## src/rtl/carry_look_ahead_adder.sv

```systemverilog
// Two-level carry look-ahead adder: 4-bit look-ahead groups feed a second-level
// look-ahead unit, with an asynchronously reset output register for pipelining.
module carry_look_ahead_adder #(
    parameter int CLA_WIDTH = 8
) (
    input  logic                 clk_i,
    input  logic                 rst_i,
    input  logic [CLA_WIDTH-1:0] a_i,
    input  logic [CLA_WIDTH-1:0] b_i,
    input  logic                 carry_i,
    output logic [CLA_WIDTH-1:0] sum_o,
    output logic                 carry_o,
    output logic                 group_p_o,
    output logic                 group_g_o,
    output logic [CLA_WIDTH-1:0] sum_q_o,
    output logic                 carry_q_o
);

    localparam int GROUP_W     = 4;
    localparam int GROUP_COUNT = (CLA_WIDTH + GROUP_W - 1) / GROUP_W;

    // Flattened sum-of-products carry out of position 'top':
    // g[top] | p[top]g[top-1] | ... | p[top..0]cin. Every term is a single AND,
    // so the result is two gate levels deep with no ripple between positions.
    function automatic logic look_ahead(
        input logic [15:0] gen,
        input logic [15:0] prop,
        input logic        cin,
        input int          top
    );
        logic carry;
        logic term;
        carry = cin;
        for (int n = 0; n < 16; n++) begin
            if (n <= top) begin
                carry = carry & prop[n];
            end
        end
        for (int m = 0; m < 16; m++) begin
            if (m <= top) begin
                term = gen[m];
                for (int n = 0; n < 16; n++) begin
                    if (n > m && n <= top) begin
                        term = term & prop[n];
                    end
                end
                carry = carry | term;
            end
        end
        return carry;
    endfunction

    logic [CLA_WIDTH-1:0]   p;
    logic [CLA_WIDTH-1:0]   g;
    logic [CLA_WIDTH-1:0]   c;
    logic [GROUP_COUNT:0]   group_c;
    logic [GROUP_COUNT-1:0] group_p;
    logic [GROUP_COUNT-1:0] group_g;
    logic [15:0]            group_p_ext;
    logic [15:0]            group_g_ext;

    assign p           = a_i ^ b_i;
    assign g           = a_i & b_i;
    assign group_c[0]  = carry_i;
    assign group_p_ext = 16'(group_p);
    assign group_g_ext = 16'(group_g);

    genvar gi;
    generate
        // Level 1: each group forms its internal carries from its own carry-in,
        // plus the group propagate/generate pair handed to level 2.
        for (gi = 0; gi < GROUP_COUNT; gi++) begin : g_group
            localparam int LO = gi * GROUP_W;
            localparam int HI = (LO + GROUP_W > CLA_WIDTH) ? CLA_WIDTH - 1 : LO + GROUP_W - 1;
            localparam int GW = HI - LO + 1;

            logic [15:0] gen;
            logic [15:0] prop;

            assign gen   = 16'(g[HI:LO]);
            assign prop  = 16'(p[HI:LO]);
            assign c[LO] = group_c[gi];

            for (genvar bi = 1; bi < GW; bi++) begin : g_bit
                assign c[LO+bi] = look_ahead(gen, prop, group_c[gi], bi - 1);
            end

            assign group_p[gi] = &prop[GW-1:0];
            assign group_g[gi] = look_ahead(gen, prop, 1'b0, GW - 1);
        end

        // Level 2: every group carry-in straight from carry_i and group P/G.
        for (gi = 0; gi < GROUP_COUNT; gi++) begin : g_level2
            assign group_c[gi+1] = look_ahead(group_g_ext, group_p_ext, carry_i, gi);
        end
    endgenerate

    assign sum_o     = p ^ c;
    assign carry_o   = group_c[GROUP_COUNT];
    assign group_p_o = &group_p;
    assign group_g_o = look_ahead(group_g_ext, group_p_ext, 1'b0, GROUP_COUNT - 1);

    always_ff @(posedge clk_i or posedge rst_i) begin
        if (rst_i) begin
            sum_q_o   <= '0;
            carry_q_o <= 1'b0;
        end else begin
            sum_q_o   <= sum_o;
            carry_q_o <= carry_o;
        end
    end

endmodule

```

## config.mk

```make
export PLATFORM = asap7
export DESIGN_NAME = carry_look_ahead_adder
export DESIGN_NICKNAME = d
export VERILOG_FILES = /design/src/rtl/carry_look_ahead_adder.sv
export SDC_FILE = /design/constraint.sdc
export NUM_CORES = 1
export LEC_CHECK = 0
export BUFFER_PORTS_ARGS = -buffer_cell BUFx2_ASAP7_75t_R
export CAP_MARGIN = 0
export CORE_MARGIN = 1
export CORE_UTILIZATION = 40
export CORNER = BC
export CTS_CLUSTER_SIZE = 10
export DETAILED_ROUTE_END_ITERATION = 8
export PLACE_DENSITY = 0.75
export SLEW_MARGIN = 10
export SYNTH_ARGS = -nofsm -noshare
export SYNTH_HDL_FRONTEND = slang
export SYNTH_SLANG_ARGS = --single-unit
```

## constraint.sdc

```tcl
# times in ps, capacitances in fF
create_clock -name clk_i -period 145 [get_ports clk_i]
set_input_delay 14.5 -clock clk_i [delete_from_list [all_inputs] [get_ports clk_i]]
set_output_delay 14.5 -clock clk_i [all_outputs]
set_load 5 [all_outputs]
```

==> reports/qor.yml <==
run_status:
  status: "finished, violations left"
  violations: "setup timing"
synth:
  synth_compound_area_frac: 0.1554
  ys_async_sr_fraction: 1.000
  synth_flop_cell: "DFFASRHQNx1"
  synth_commonest_cells: "21 x INVx1, 9 x DFFASRHQNx1, 7 x XOR2x2, 5 x AND2x2, 5 x FAx1"
  synth.most_common_cell: "INVx1"
  synth-simple-area-share: 0.08013
  syn_area_um2: 9.098
  synth_adder_area_share: 0.1410
  netlist_top_cells_area: "DFFASRHQNx1 38%, XOR2x2 12%, FAx1 11%"
  synthXorXnorAreaFrac: 0.1426
  synth_top_cell_by_area: "DFFASRHQNx1"
  yosysSeqAreaShare: 0.3750
  syn_avg_cell_area_um2: 0.1378
  ys_types: 18
  ys.warnings.count: 1
  synth_comb_area_leader: "compound AO/OA/AOI/OAI gates"
  ys_seq_elements: 9
  syn_inst: 66
  yosysTopAreaCellShare: 0.3750
layout:
  areaGrowthSynthToFinish_pct: 86.06
  num_antenna_cells: 0
  fin_util: 0.7850
  fin_area_um2: 16.93
  layout.cells.non_filler: 172
  nets: 163
  drive_gt1_frac: 0.6377
detailed_routing:
  final_antenna_net_count: 0
  drt-total-wl_um: 236
  m3_length_um: 133
  m4WireLength_um: 20
  via_count: 844
  drt_iter0_markers: 16
  wl_per_cell_um: 1.372
  drcViolationCount: 0
  routedLengthm2_um: 56
  viasPerCell: 4.907
  drt-pass1-iter-count: 2
grt:
  first_global_vias: 914
  grt.total_usage: 0.06800
  grt_max_degree: 10
  grt_overflow_total: 0
  grt_pass1_wl_um: 368
sta:
  drv_slew: 0
  relSlewSlack: 0.8429
  setup_viol: 9
  setup_slack_ps: -42.73
  finalHoldViolCount: 0
  fmax_mhz: 5327
  tns_ps: -217.9
  grt_setup_unrepaired: "true"
  worstMarginPinSlew_ps: 50.28
  post-route-min-period_ps: 187.7
  post-route-period-util: 1.295
place:
  gp_congestion: 0.4761
  io_buffers: 38
  place_area_um2: 14.61
  dp_hpwl_um: 179.4
  place_inst: 162
pwr:
  cellPowerDensity_nw_per_um2: 26490
  switching_share: 0.3789
  p_switching_mw: 0.1699
  ir_worst_vdd_mv: 10.45
  seqPwrFrac: 0.246
  pwr-share-comb: 0.604
  internal-power_mw: 0.2785
  clock_power_share: 0.150
  power_leakage_nw: 10.23
  power_mw: 0.4485
worst_setup_path:
  cp_slowest_cell: "FAx1"
  cp.required_ps: 131
  crit_path_frequent_cell: "BUFx3"
  critical_path.endpoint_type: "output port"
  path_cells: "BUFx3, OA22x2, OA211x2, BUFx3, AOI21x1, FAx1, BUFx3"
  arrival_ps: 173
  critPathMaxFanout: 3
  crit_type: "primary input to output port"
  worstSetupStartpointType: "primary input"
  critPathMaxStageDelay_ps: 46
flow_run:
  drv_cap: 0
worst_hold_path:
  hold_path.class: "primary input to async pin"
clocking:
  cts_root_buf: "BUFx2"
  clkTransAtPathRegs_ps: 12
  htreeDepth: 1
  max-clock-path-buffers: 2
  cts_buffers: 3
  clkSinkCount: 9
  cts_tree: "done"
floorplan:
  die_h_um: 6.769
  core_um2: 21.56
  start_util: 0.4219
  num_rows: 17
  top_level_ports: 39
  die_x_um: 6.769
  die_area_um2: 45.82
[metal layers]
metal,vias up,part of all wire,GRT usage
M1,323,-,-
M2,430,0.24,0.08363
M3,61,0.56,0.1648
M4,30,0.085,0.02984
M5,0,0.11,0.05222
M6,0,0,0
M7,-,0,0
[worst paths after layout]
kind,to,start,slack [ps]
worst max-delay path,sum_o[4],a_i[2],-43
worst min-delay path,sum_q_o[7]$_DFF_PP0_,rst_i,7
max in group asynchronous,sum_q_o[3]$_DFF_PP0_,rst_i,127
min in group clk_i,sum_q_o[0]$_DFF_PP0_,a_i[0],7
[power by group through the flow]
stage          Sequential [mW]  Combinational [mW]  Clock [mW]
2_1_floorplan            0.112               0.140           0
3_3_place_gp             0.112               0.226           0
3_5_place_dp             0.112               0.228           0
4_1_cts                  0.111               0.260      0.0672
5_1_grt                  0.111               0.279      0.0698
6_report                 0.111               0.271      0.0671
[timing repair]
item,CTS,global route
resized for setup,43,15
setup endpoints to repair,10,12
setup buffers,3,5
cloned,0,0
hold buffers,1,0
pin swaps,15,13
endpoints found under the hold margin,9,0
[critical path, delay by kind of cell]
| family | cells | cell delay, ps |
|---|---|---|
| buffers and inverters | 3 | 53 |
| adders and majority gates | 1 | 46 |
| AOI/OAI and AO/OA | 3 | 57 |
[sequential cells by signal, summed over array words and instances, names as in the netlist]
signal,cells
sum_q_o,8
carry_q_o,1
[area by class of cell]
class | instances | area [um2]
inverter | 21 | 0.9185
clock buffer | 4 | 0.2916
fill | 94 | 4.636
timing repair buffer | 60 | 6.182
tie | 9 | 0.3937
tap | 34 | 0.9914
sequential | 9 | 3.412
multi-input combinational | 35 | 4.739
[logic make-up (layout without fill, tap and decap cells)]
kind of cell | count (synthesis) | after routing
flip-flops | 9 | 9
AND/OR/NAND/NOR | 8 | 8
other | 1 | 9
buffers and inverters | 21 | 85
AO/OA/AOI/OAI | 12 | 12
adder cells (fa/ha/maj) | 7 | 7
XOR/XNOR | 8 | 8
[placed cells by master (no fill, tap or decap), types with 3 or more instances in the layout]
| cell type | synthesis | routed |
|---|---|---|
| FAx1 | 5 | 5 |
| BUFx3 | 0 | 27 |
| XOR2x2 | 7 | 7 |
| INVx1 | 21 | 21 |
| DFFASRHQNx1 | 9 | 9 |
| BUFx2 | 0 | 20 |
| OA211x2 | 3 | 3 |
| BUFx6f | 0 | 13 |
| AND2x2 | 5 | 5 |
| TIEHIx1 | 1 | 9 |
[through the flow]
stage / setup WS, ps / hold WS, ps
5_1_grt: -49.05 / 6.647
3_5_place_dp: -47.28 / 24.64
6_report: -42.73 / 7.026
4_1_cts: -39.77 / 4.876
3_3_place_gp: -44.16 / 24.43
2_1_floorplan: -58.77 / 11.64
Power figures use the tool's default switching activity.
